<file path="src/rtl/gray_scale_pipe.sv">
// Three-stage streaming RGB->gray converter (expand, weight, round/saturate) with a start/drain FSM.
// Optional runtime coefficients for mode 3 are enabled by defining CUSTOM_COEF_EN.
module gray_scale_pipe #(
    parameter int unsigned R_BITS    = 5,
    parameter int unsigned G_BITS    = 5,
    parameter int unsigned B_BITS    = 5,
    parameter int unsigned OUT_BITS  = 8,
    parameter int unsigned COEF_BITS = 8
) (
    input  logic                               clk_i,
    input  logic                               reset_i,
    input  logic                               start_i,
    input  logic                               in_valid_i,
    output logic                               in_ready_o,
    input  logic [R_BITS+G_BITS+B_BITS-1:0]    in_px_rgb_i,
    input  logic [1:0]                         in_mode_i,
    input  logic                               in_last_i,
`ifdef CUSTOM_COEF_EN
    input  logic [COEF_BITS-1:0]               coef_r_i,
    input  logic [COEF_BITS-1:0]               coef_g_i,
    input  logic [COEF_BITS-1:0]               coef_b_i,
`endif
    output logic                               out_valid_o,
    input  logic                               out_ready_i,
    output logic [OUT_BITS-1:0]                out_px_gray_o,
    output logic                               out_last_o,
    output logic                               busy_o
);

    localparam int unsigned PX_W   = R_BITS + G_BITS + B_BITS;
    localparam int unsigned PROD_W = OUT_BITS + COEF_BITS;
    localparam int unsigned SUM_W  = PROD_W + 2;

    typedef enum logic [1:0] {IDLE, RUN, DRAIN} state_e;

    // Rescale an 8-bit-reference weight to COEF_BITS with round-to-nearest.
    function automatic logic [COEF_BITS-1:0] scale_coef(input int unsigned w8);
        return COEF_BITS'((w8 * (32'd1 << COEF_BITS) + 32'd128) / 32'd256);
    endfunction

    localparam logic [COEF_BITS-1:0] C601_R = scale_coef(77);
    localparam logic [COEF_BITS-1:0] C601_G = scale_coef(150);
    localparam logic [COEF_BITS-1:0] C601_B = scale_coef(29);
    localparam logic [COEF_BITS-1:0] C709_R = scale_coef(54);
    localparam logic [COEF_BITS-1:0] C709_G = scale_coef(183);
    localparam logic [COEF_BITS-1:0] C709_B = scale_coef(19);
    localparam logic [COEF_BITS-1:0] CAVG_R = scale_coef(85);
    localparam logic [COEF_BITS-1:0] CAVG_G = scale_coef(86);
    localparam logic [COEF_BITS-1:0] CAVG_B = scale_coef(85);

    localparam logic [SUM_W-1:0] ROUND_C  = SUM_W'(1) << (COEF_BITS - 1);
    localparam logic [SUM_W-1:0] GRAY_MAX = SUM_W'((64'd1 << OUT_BITS) - 64'd1);

    state_e                state_q, state_d;
    logic                  busy_q, busy_d;
    logic                  v1_q, v1_d, v2_q, v2_d, v3_q, v3_d;
    logic [OUT_BITS-1:0]   r1_q, r1_d, g1_q, g1_d, b1_q, b1_d;
    logic [1:0]            mode1_q, mode1_d;
    logic                  last1_q, last1_d, last2_q, last2_d, last3_q, last3_d;
    logic [PROD_W-1:0]     rp2_q, rp2_d, gp2_q, gp2_d, bp2_q, bp2_d;
    logic [OUT_BITS-1:0]   gray3_q, gray3_d;
`ifdef CUSTOM_COEF_EN
    logic [COEF_BITS-1:0]  cr1_q, cr1_d, cg1_q, cg1_d, cb1_q, cb1_d;
`endif

    logic                  load1_c, load2_c, load3_c, in_ready_c, take_c;
    logic [R_BITS-1:0]     r_in_c;
    logic [G_BITS-1:0]     g_in_c;
    logic [B_BITS-1:0]     b_in_c;
    logic [OUT_BITS-1:0]   r_exp_c, g_exp_c, b_exp_c;
    logic [COEF_BITS-1:0]  cr_c, cg_c, cb_c;
    logic [SUM_W-1:0]      sum_c, shifted_c;
    logic [OUT_BITS-1:0]   gray_c;

    assign r_in_c = in_px_rgb_i[PX_W-1 -: R_BITS];
    assign g_in_c = in_px_rgb_i[B_BITS +: G_BITS];
    assign b_in_c = in_px_rgb_i[B_BITS-1:0];

    // MSB-aligned bit replication: full-scale input maps to full-scale output.
    for (genvar i = 0; i < OUT_BITS; i++) begin : g_exp
        assign r_exp_c[OUT_BITS-1-i] = r_in_c[R_BITS-1-(i % R_BITS)];
        assign g_exp_c[OUT_BITS-1-i] = g_in_c[G_BITS-1-(i % G_BITS)];
        assign b_exp_c[OUT_BITS-1-i] = b_in_c[B_BITS-1-(i % B_BITS)];
    end

    always_comb begin
        load3_c    = !v3_q || out_ready_i;
        load2_c    = !v2_q || load3_c;
        load1_c    = !v1_q || load2_c;
        in_ready_c = (state_q == RUN) && load1_c;
        take_c     = in_valid_i && in_ready_c;
    end

    assign in_ready_o = in_ready_c;

    always_comb begin
        cr_c = C601_R;
        cg_c = C601_G;
        cb_c = C601_B;
        case (mode1_q)
            2'd1: begin cr_c = C709_R; cg_c = C709_G; cb_c = C709_B; end
            2'd2: begin cr_c = CAVG_R; cg_c = CAVG_G; cb_c = CAVG_B; end
`ifdef CUSTOM_COEF_EN
            2'd3: begin cr_c = cr1_q;  cg_c = cg1_q;  cb_c = cb1_q;  end
`endif
            default: ;
        endcase
    end

    // Sum is two bits wider than a product, so three products plus rounding never wrap.
    always_comb begin
        sum_c     = SUM_W'(rp2_q) + SUM_W'(gp2_q) + SUM_W'(bp2_q) + ROUND_C;
        shifted_c = sum_c >> COEF_BITS;
        gray_c    = (shifted_c > GRAY_MAX) ? '1 : OUT_BITS'(shifted_c);
    end

    always_comb begin
        state_d = state_q;
        v1_d = v1_q;     v2_d = v2_q;     v3_d = v3_q;
        r1_d = r1_q;     g1_d = g1_q;     b1_d = b1_q;
        mode1_d = mode1_q;
        last1_d = last1_q; last2_d = last2_q; last3_d = last3_q;
        rp2_d = rp2_q;   gp2_d = gp2_q;   bp2_d = bp2_q;
        gray3_d = gray3_q;
`ifdef CUSTOM_COEF_EN
        cr1_d = cr1_q;   cg1_d = cg1_q;   cb1_d = cb1_q;
`endif

        case (state_q)
            IDLE:    if (start_i) state_d = RUN;
            RUN:     if (!start_i) state_d = DRAIN;
            DRAIN: begin
                if (start_i)                   state_d = RUN;
                else if (!(v1_q || v2_q || v3_q)) state_d = IDLE;
            end
            default: state_d = IDLE;
        endcase
        busy_d = (state_d != IDLE);

        if (load1_c) begin
            v1_d = take_c;
            if (take_c) begin
                r1_d = r_exp_c; g1_d = g_exp_c; b1_d = b_exp_c;
                mode1_d = in_mode_i;
                last1_d = in_last_i;
`ifdef CUSTOM_COEF_EN
                cr1_d = coef_r_i; cg1_d = coef_g_i; cb1_d = coef_b_i;
`endif
            end
        end
        if (load2_c) begin
            v2_d = v1_q;
            if (v1_q) begin
                rp2_d = PROD_W'(r1_q) * PROD_W'(cr_c);
                gp2_d = PROD_W'(g1_q) * PROD_W'(cg_c);
                bp2_d = PROD_W'(b1_q) * PROD_W'(cb_c);
                last2_d = last1_q;
            end
        end
        if (load3_c) begin
            v3_d = v2_q;
            if (v2_q) begin
                gray3_d = gray_c;
                last3_d = last2_q;
            end
        end
    end

    always_ff @(posedge clk_i) begin
        if (reset_i) begin
            state_q <= IDLE;
            busy_q  <= 1'b0;
            v1_q <= 1'b0;  v2_q <= 1'b0;  v3_q <= 1'b0;
            r1_q <= '0;    g1_q <= '0;    b1_q <= '0;
            mode1_q <= '0;
            last1_q <= 1'b0; last2_q <= 1'b0; last3_q <= 1'b0;
            rp2_q <= '0;   gp2_q <= '0;   bp2_q <= '0;
            gray3_q <= '0;
`ifdef CUSTOM_COEF_EN
            cr1_q <= '0;   cg1_q <= '0;   cb1_q <= '0;
`endif
        end else begin
            state_q <= state_d;
            busy_q  <= busy_d;
            v1_q <= v1_d;  v2_q <= v2_d;  v3_q <= v3_d;
            r1_q <= r1_d;  g1_q <= g1_d;  b1_q <= b1_d;
            mode1_q <= mode1_d;
            last1_q <= last1_d; last2_q <= last2_d; last3_q <= last3_d;
            rp2_q <= rp2_d; gp2_q <= gp2_d; bp2_q <= bp2_d;
            gray3_q <= gray3_d;
`ifdef CUSTOM_COEF_EN
            cr1_q <= cr1_d; cg1_q <= cg1_d; cb1_q <= cb1_d;
`endif
        end
    end

    assign out_valid_o   = v3_q;
    assign out_px_gray_o = gray3_q;
    assign out_last_o    = last3_q;
    assign busy_o        = busy_q;

endmodule

</file>
<file path="config.mk">
export PLATFORM = ihp-sg13g2
export DESIGN_NAME = gray_scale_pipe
export DESIGN_NICKNAME = d
export VERILOG_FILES = /design/src/rtl/gray_scale_pipe.sv
export SDC_FILE = /design/constraint.sdc
export NUM_CORES = 1
export LEC_CHECK = 0
export BUFFER_PORTS_ARGS = -buffer_cell sg13g2_buf_1
export CAP_MARGIN = 30
export CELL_PAD_IN_SITES_DETAIL_PLACEMENT = 0
export CELL_PAD_IN_SITES_GLOBAL_PLACEMENT = 1
export CORE_MARGIN = 20
export CORE_UTILIZATION = 54
export DETAILED_ROUTE_END_ITERATION = 8
export GPL_TIMING_DRIVEN = 0
export HOLD_SLACK_MARGIN = 0.08
export MAX_ROUTING_LAYER = Metal4
export PLACE_DENSITY_LB_ADDON = 0.25
export RECOVER_POWER = 25
export SLEW_MARGIN = 10
export SYNTH_ARGS = -nofsm -noshare
export SYNTH_HDL_FRONTEND = slang
export SYNTH_SLANG_ARGS = --single-unit
export TNS_END_PERCENT = 5
</file>
<file path="constraint.sdc">
create_clock -name clk_i -period 6.47 [get_ports clk_i]
set_input_delay 1.294 -clock clk_i [delete_from_list [all_inputs] [get_ports clk_i]]
set_output_delay 1.294 -clock clk_i [all_outputs]
set_load 0.02 [all_outputs]
</file>
==> impl_metrics.ini, run 1 <==
[placed_design]
placed_area_um2 = 22700
gp_congestion = 0.695
port-buffer-count = 33
place.detailed.hpwl_mm = 49.6

[sta]
fanout_violations = 1
finalSetupViolCount = 0
tightestPinTransition_ps = 464
period_needed_ps = 4290
fmax_ghz = 0.233
fin_skew_ps = 30.1
rsz0062_at_grt = false
drv_slew = 0
hold_violations = 0
period_share = 0.663
tns_ps = 0
slew_headroom = 0.815

[layout]
nNetsFinal = 2064
final_cell_area_um2 = 23500
fill_cells = 2176
drive_gt1_frac = 0.0672
final_common_cell = buf_1
utilization = 0.618
areaGrowthSynthToFinish_pct = 11.8
ff_latch_area_um2 = 3920
diodes = 0
multi_input_area_um2 = 14300
layout_common_cells = buf_1 (286), nand2_1 (196), nor2_1 (191), o21ai_1 (178), a21oi_1 (173)

[grt]
first_global_vias = 13359
antenna_found_initial = 0
grt_start_max_net_pins = 17
grt_pass1_wl_mm = 91.1
grt_overflow_total = 0
grtUsageTotal = 0.197

[outcome]
violations = fanout limit
status = complete, but fails checks

[cts]
cts_resized = 0
clockRootBuffer = buf_8
cts.sink_count = 80
numCtsBuffers = 17
cts_hold_buf = 0
path_clk_slew_ps = 30
htreeDepth = 4
cts_tree = built
post_cts.repair.setup_buffers = 0
clock_latency_ps = 320
cts_buffer_depth = 2

[detailed_routing]
post_drt_wl_per_cell_um = 29.7
wl_metal3_mm = 28.0
routed.top_layer = Metal4
drt_iter0_drc = 1378
wl_metal4_mm = 6.70
routed_wl_mm = 60.5
ant_nets = 0
vias_per_cell = 6.72
vias = 13693
wl_metal2_mm = 25.7
drc_errors = 0
dr.pass1.iters = 5

[worst_setup_path]
cp_num_buf_inv = 14
crit_path_frequent_cell = buf_1
start_kind = flop
crit_type = reg2reg
crit_fanout = 8
rrSetupSlack_ps = 2180
timing.rr.start = mode1_q[1]
cp.required_ps = 6640
end_kind = flop
cp_num_cells = 22
slowest_stage = xor2_1
worstPathCellList = buf_16 -> buf_16 -> buf_1 -> buf_16 -> buf_1 -> buf_8 -> buf_1 -> buf_4 -> buf_1 -> buf_4 -> buf_1 -> buf_4 -> buf_1 -> a22oi_1 -> o21ai_1 -> xnor2_1 -> xor2_1 -> xor2_1 -> and2_1 -> buf_4 -> mux2_1 -> nor4_2
r2r-end = gp2_q[13]
arrival_ps = 4460
reg2regPathDepth = 22
crit_family = buffers and inverters
cpPeakStageDelay_ps = 260

[die]
fp.dieH_um = 237
nWellTaps = 0
die_w_um = 237
core_um2 = 37900
num_rows = 51
ioPinCount = 35
start_util = 0.553
die-area_um2 = 56200

[hold_path]
hp-start = last1_q
hold_depth = 2
min_path_type = reg2reg
min_to = last2_q

[synth]
synth_warnings = 1
synth_compound_area_frac = 0.244
ys_types = 40
synth_cells = 1784
synth_seq_cells = 80
muxShareOfSynthArea = 0.0199
synth-xor-area-share = 0.111
synth_comb_area_leader = simple AND/OR/NAND/NOR gates
synth_top_area_frac = 0.187
yosysTopAreaCell = dfrbpq_1
yosys.area_share.simple = 0.305
synth.cell_area_um2 = 21000
yosysSeqAreaShare = 0.187
avgSynthCellArea_um2 = 11.8
synth_area_leaders = dfrbpq_1 (19%), xnor2_1 (8.3%), o21ai_1 (7.7%), a21oi_1 (7.5%), nand2_1 (6.8%)

[power]
irDropWorstVdd_mv = 1.65
p_leak_uw = 1.01
power_uw = 1520
pwr_density_cell_nw_per_um2 = 64.9

[run]
maxCapViolCount = 0
-- cell type report --
cell class,instances,share of cell area
Buffer,225,0.108
Clock buffer,17,0.0320
Inverter,43,0.0104
Multi-Input combinational cell,1435,0.609
Sequential cell,80,0.167
Tie cell,80,0.0248
Timing Repair Buffer,159,0.0492
-- cell usage after synthesis (all sizes together) --
master  instances
and3           13
a22oi          61
nand2         199
tiehi           1
nand3          55
nor4           16
or3            16
and4            9
and2           32
xor2           41
a21oi         176
nand2b         50
nor2          196
nand4          13
xnor2         120
a21o           42
nor2b          39
o21ai         178
or4             2
dfrbpq         80
inv            43
mux2           23
nor3           49
or2            40
nand3b         17
a221oi         48
buf           225
-- per-layer routing --
metal,global-route usage,vias to the layer above
Metal1,-,6569
Metal2,0.325,6276
Metal3,0.236,848
Metal4,0.0194,0
Metal5,-,-
-- through the flow --
step                worst slack (ps)  hold WS (ps)  instances
floorplan                       3490           268       1863
global placement                3250           283       1896
detailed placement              2350           289       2022
CTS                             2340           297       2039
global route                    2010           312       2039
finish                          2180           293       2039
-- how the worst max path moves through the flow --
stage                           start          to  slack, ps
after global routing       mode1_q[1]   gp2_q[13]       2010
final                      mode1_q[1]   gp2_q[13]       2180
after detailed placement   mode1_q[1]   gp2_q[13]       2350
after global placement    out_ready_i  in_ready_o       3250
after floorplan           out_ready_i  in_ready_o       3490
after CTS                  mode1_q[1]   gp2_q[13]       2340
-- report_power, final --
group / switching [µW] / internal (µW) / total (µW)
combinational: 176 / 106 / 283
sequential: 3.81 / 683 / 687
clock: 180 / 371 / 551
-- kinds of logic (layout without fill, tap and decap cells) --
group	Yosys count	count (layout)
AND/OR/NAND/NOR	746	746
other	1	80
XOR/XNOR	161	161
flip-flops	80	80
buffers and inverters	268	444
AO/OA/AOI/OAI	505	505
multiplexers	23	23
-- state kept, by name (all words and copies together), names as in the netlist, 2 cells and up --
name,count
gp2_q,16
bp2_q,15
rp2_q,15
out_px_gray_o,8
b1_q,5
g1_q,5
r1_q,5
mode1_q,2
state_q,2
-- tightest hold or removal path, cell delays in order (launching register included) --
cell and delay, ps:
dfrbpq_1 170, nand2_1 40, a21oi_1 50
(Power assumes the default switching activity.)
==> run 2: changes to the inputs <==
--- a/config.mk
+++ b/config.mk
@@ -10,7 +10,7 @@
 export CELL_PAD_IN_SITES_DETAIL_PLACEMENT = 0
 export CELL_PAD_IN_SITES_GLOBAL_PLACEMENT = 1
 export CORE_MARGIN = 20
-export CORE_UTILIZATION = 54
+export CORE_UTILIZATION = 50
 export DETAILED_ROUTE_END_ITERATION = 8
 export GPL_TIMING_DRIVEN = 0
 export HOLD_SLACK_MARGIN = 0.08
==> constraint.sdc (replaced) <==
create_clock -name clk_i -period 4.4 [get_ports clk_i]
set_input_delay 0.88 -clock clk_i [delete_from_list [all_inputs] [get_ports clk_i]]
set_output_delay 0.88 -clock clk_i [all_outputs]
set_load 0.02 [all_outputs]
==> impl_metrics.ini, run 2 (synthesis gave the netlist of run 1 again) <==
[worst_setup_path]
cp.required_ps = 4560
start_kind = flop
crit_type = reg2reg
cpPeakStageDelay_ps = 240
crit_path_frequent_cell = buf_1
end_kind = flop
crit_fanout = 8
cp_num_buf_inv = 14
worstPathCellList = buf_16 -> buf_16 -> buf_2 -> buf_16 -> buf_1 -> buf_8 -> buf_1 -> buf_4 -> buf_1 -> buf_4 -> buf_1 -> buf_4 -> buf_1 -> a22oi_1 -> o21ai_1 -> xnor2_1 -> xor2_1 -> xor2_1 -> and2_1 -> buf_4 -> mux2_1 -> nor4_2
cp_num_cells = 22
reg2regPathDepth = 22
arrival_ps = 4330
crit_start = mode1_q[1]
timing.rr.start = mode1_q[1]
crit_family = buffers and inverters
slowest_stage = buf_1

[layout]
layout_common_cells = buf_1 (287), nand2_1 (196), nor2_1 (191), o21ai_1 (178), a21oi_1 (173)
nNetsFinal = 2067
utilization = 0.573
largest_register_ffs = 16
largest_register = gp2_q
final_common_cell = buf_1
drive_gt1_frac = 0.0681
areaGrowthSynthToFinish_pct = 11.9
top_regs = gp2_q: 16 flops, bp2_q: 15 flops, rp2_q: 15 flops
final_cell_area_um2 = 23500
diodes = 0

[die]
fp.dieH_um = 245
nWellTaps = 0
start_util = 0.512
core_um2 = 41000
die-area_um2 = 59900
die_w_um = 245
num_rows = 53
ioPinCount = 35

[power]
power_frac_seq = 0.452
p_sw_frac = 0.236
cellInternalPower_uw = 1710
power_switching_uw = 529
irDropWorstVdd_mv = 4.62
p_leak_uw = 1.18
pwr-share-clk = 0.361
pwr_density_cell_nw_per_um2 = 95.2
pwr-share-comb = 0.187

[cts]
htreeDepth = 4
numCtsBuffers = 17
cts.sink_count = 80
path_clk_slew_ps = 30
cts_tree = built
clock_latency_ps = 320
cts_buffer_depth = 2
clockRootBuffer = buf_8

[sta]
hold_violations = 0
tns_ps = 0
period_needed_ps = 4170
fmax_ghz = 0.240
slew_headroom = 0.837
period_share = 0.949
fanout_violations = 1
drv_slew = 0
rsz0062_at_grt = false
finalSetupViolCount = 0
fin_skew_ps = 23.7
tightestPinTransition_ps = 408

[grt]
grt_start_max_net_pins = 17
antenna_found_initial = 0
grt_pass1_wl_mm = 92.9
first_global_vias = 13425
grtUsageTotal = 0.186
grt_overflow_total = 0

[placed_design]
place.detailed.hpwl_mm = 50.7
gp_congestion = 0.676
port-buffer-count = 33
placed_area_um2 = 22700

[outcome]
status = complete, but fails checks
violations = fanout limit

[hold_path]
min_path_type = reg2reg
hold_depth = 1
hp-start = state_q[0]

[detailed_routing]
vias_per_cell = 6.67
vias = 13628
drt_iter0_drc = 1116
drc_errors = 0
ant_nets = 0
dr.pass1.iters = 5
routed_wl_mm = 61.7
post_drt_wl_per_cell_um = 30.2

[run]
maxCapViolCount = 0
## run 2: cell types whose count changed in the layout (fill, tap and decap cells not counted), sizes merged
| cell | previous run | this run |
|---|---|---|
| buf | 401 | 404 |
## run 2: stage by stage
| step | std cells | total power [µW] | hold slack, ps | worst slack [ps] |
|---|---|---|---|---|
| floorplan | 1863 | 1300 | 268 | 2050 |
| global placement | 1896 | 1400 | 284 | 1460 |
| detailed placement | 2022 | 1420 | 288 | 187 |
| CTS | 2039 | 2240 | 298 | 171 |
| global route | 2042 | 2320 | 302 | 2.96 |
| finish | 2042 | 2240 | 293 | 226 |
## run 2: worst paths after layout
check / to / slack [ps]
worst max-delay path: gp2_q[13] / 230
worst min-delay path: state_q[0] / 290
worst max register to register: gp2_q[13] / 230
worst min register to register: state_q[0] / 290
## run 2: area by class of cell
| class | count | area, µm² |
|---|---|---|
| Buffer | 225 | 2530 |
| Multi-Input combinational cell | 1435 | 14300 |
| Tie cell | 80 | 581 |
| Sequential cell | 80 | 3920 |
| Inverter | 43 | 243 |
| Fill cell | 2503 | 17500 |
| Clock buffer | 17 | 749 |
| Timing Repair Buffer | 162 | 1180 |
## run 2: power groups by stage
stage	sequential, µW	clock [µW]	combinational (µW)
detailed placement	1020	0	404
floorplan	1020	0	284
global placement	1020	0	380
CTS	1010	822	405
global route	1010	858	452
finish	1010	807	419
## run 2: worst register-to-register path, delay by kind of cell (launching register included)
family	cells	stage delay, ps
AOI/OAI and AO/OA	2	320
xor gates and xnor gates	3	650
DFF	1	210
and+or+nand+nor	2	270
muxes	1	160
buffers and inverters	14	2400
## run 2: what timing repair did
item                                    4_1_cts  5_1_grt
setup buffers                                 0        3
endpoints found under the setup margin        0        3
hold buffers                                  0        0
gates resized for setup                       0        2
## run 2: layer usage
layer | share of wire | GRT usage | routed length (µm)
Metal2 | 0.42 | 0.300 | 26200
Metal3 | 0.48 | 0.227 | 29400
Metal4 | 0.098 | 0.0177 | 6060
Metal5 | 0 | - | 0
==> run 3: changes to the inputs <==
--- a/config.mk
+++ b/config.mk
@@ -9,8 +9,10 @@
 export CAP_MARGIN = 30
 export CELL_PAD_IN_SITES_DETAIL_PLACEMENT = 0
 export CELL_PAD_IN_SITES_GLOBAL_PLACEMENT = 1
+export CORE_ASPECT_RATIO = 0.9
 export CORE_MARGIN = 20
 export CORE_UTILIZATION = 50
+export CTS_CLUSTER_SIZE = 8
 export DETAILED_ROUTE_END_ITERATION = 8
 export GPL_TIMING_DRIVEN = 0
 export HOLD_SLACK_MARGIN = 0.08
==> impl_metrics.ini, run 3 (synthesis gave the netlist of run 1 again) <==
[detailed_routing]
wl_metal2_mm = 26.9
vias = 13634
dr.pass1.iters = 5
vias_per_cell = 6.69
ant_nets = 0
wl_metal3_mm = 28.2
drc_errors = 0
routed_wl_mm = 62.5
post_drt_wl_per_cell_um = 30.6
wl_metal4_mm = 7.42
drt_iter0_drc = 1282

[placed_design]
gp_congestion = 0.671
place.detailed.hpwl_mm = 51.1
port-buffer-count = 33
preCtsSetupSlack_ps = 148

[layout]
layout_common_cells = buf_1 (284), nand2_1 (196), nor2_1 (191), o21ai_1 (178), a21oi_1 (173)
largest_register_ffs = 16
largest_register = gp2_q
areaGrowthSynthToFinish_pct = 11.8
nNetsFinal = 2064
drive_gt1_frac = 0.0682
top_regs = gp2_q: 16 flops, bp2_q: 15 flops, rp2_q: 15 flops
final_common_cell = buf_1
diodes = 0

[sta]
slew_headroom = 0.828
drv_slew = 0
hold_violations = 0
fin_skew_ps = 7.76
fin_hold_ws_ps = 298
tightestPinTransition_ps = 432
finalSetupViolCount = 0
rsz0062_at_grt = false
fmax_ghz = 0.240
fanout_violations = 1
tns_ps = 0
period_needed_ps = 4170
period_share = 0.949
fin_ws_ps = 226

[outcome]
status = complete, but fails checks
violations = fanout limit

[cts]
cts.sink_count = 80
htreeDepth = 4
path_clk_slew_ps = 30
clock_latency_ps = 300
clockRootBuffer = buf_8
cts_tree = built
numCtsBuffers = 17
post_cts.repair.setup_buffers = 0
cts_buffer_depth = 2
cts_hold_buf = 0

[power]
p_sw_frac = 0.241
pwr-share-clk = 0.365
pwr-share-comb = 0.186
p_leak_uw = 1.17
cellInternalPower_uw = 1710
pwr_density_cell_nw_per_um2 = 95.8
power_frac_seq = 0.449
power_switching_uw = 542
irDropWorstVdd_mv = 8.36

[worst_setup_path]
slowest_stage = buf_1
crit_fanout = 8
crit_type = reg2reg
end_kind = flop
arrival_ps = 4280
cpPeakStageDelay_ps = 250
cp.required_ps = 4510
start_kind = flop
worstPathCellList = buf_16 -> buf_16 -> buf_1 -> buf_16 -> buf_2 -> buf_8 -> buf_1 -> buf_4 -> buf_2 -> buf_4 -> buf_1 -> buf_4 -> buf_1 -> a22oi_1 -> o21ai_1 -> xnor2_1 -> xor2_1 -> xor2_1 -> and2_1 -> buf_4 -> mux2_1 -> nor4_2

[grt]
first_global_vias = 13002
grt_overflow_total = 0
grt_start_max_net_pins = 17
antenna_found_initial = 0
grt_pass1_wl_mm = 93.8
grtUsageTotal = 0.189

[die]
start_util = 0.515
ioPinCount = 35
fp.dieH_um = 234
die-area_um2 = 60000
num_rows = 50
nWellTaps = 0
core_um2 = 40700
die_w_um = 256

[hold_path]
min_path_type = reg2reg

[run]
maxCapViolCount = 0
run 3: final timing paths:
path                    startpoint                to  cells after the start  slack, ps
setup / recovery        mode1_q[1]         gp2_q[13]                     22        230
hold / removal    out_px_gray_o[7]  out_px_gray_o[7]                      2        300
setup reg to reg        mode1_q[1]         gp2_q[13]                     22        230
hold reg to reg   out_px_gray_o[7]  out_px_gray_o[7]                      2        300
run 3: layout make-up:
type / count / area, µm²
fill: 2468 / 17300
multi-input combinational: 1435 / 14300
sequential: 80 / 3920
buffer: 225 / 2530
timing repair buffer: 159 / 1160
clock buffer: 17 / 749
tie: 80 / 581
inverter: 43 / 243
run 3: power groups by stage:
| stage | registers (µW) | clock network (µW) | logic (µW) |
|---|---|---|---|
| 3_5_place_dp | 1020 | 0 | 404 |
| 4_1_cts | 1010 | 833 | 406 |
| 2_1_floorplan | 1020 | 0 | 284 |
| 3_3_place_gp | 1020 | 0 | 377 |
| 6_report | 1010 | 821 | 418 |
| 5_1_grt | 1010 | 862 | 450 |
run 3: per-layer routing:
layer	GRT usage	part of all wire	vias to the layer above
Metal1	-	-	6560
Metal2	0.317	0.43	6102
Metal4	0.0254	0.12	0
Metal3	0.218	0.45	972
Metal5	-	0	-
run 3: per-stage QoR:
| step | instances | total power [µW] | util | instance area (µm²) |
|---|---|---|---|---|
| after floorplan | 1863 | 1300 | - | 21500 |
| after global placement | 1896 | 1400 | 0.535 | 21800 |
| after detailed placement | 2022 | 1420 | 0.557 | 22700 |
| after CTS | 2039 | 2250 | 0.576 | 23500 |
| after global routing | 2039 | 2320 | 0.576 | 23500 |
| final | 2039 | 2250 | 0.576 | 23500 |
run 3: critical path: cells and delay by family (launching register included):
family          cells  cell delay [ps]
mux                 1              160
buf+inv            14             2270
xor+xnor            3              660
simple gates        2              380
flops               1              210
compound gates      2              280
run 3: what timing repair did:
item / in CTS / in global routing
setup endpoints to repair: 0 / 1
endpoints found under the hold margin: 0 / 0
resized for setup: 0 / 2
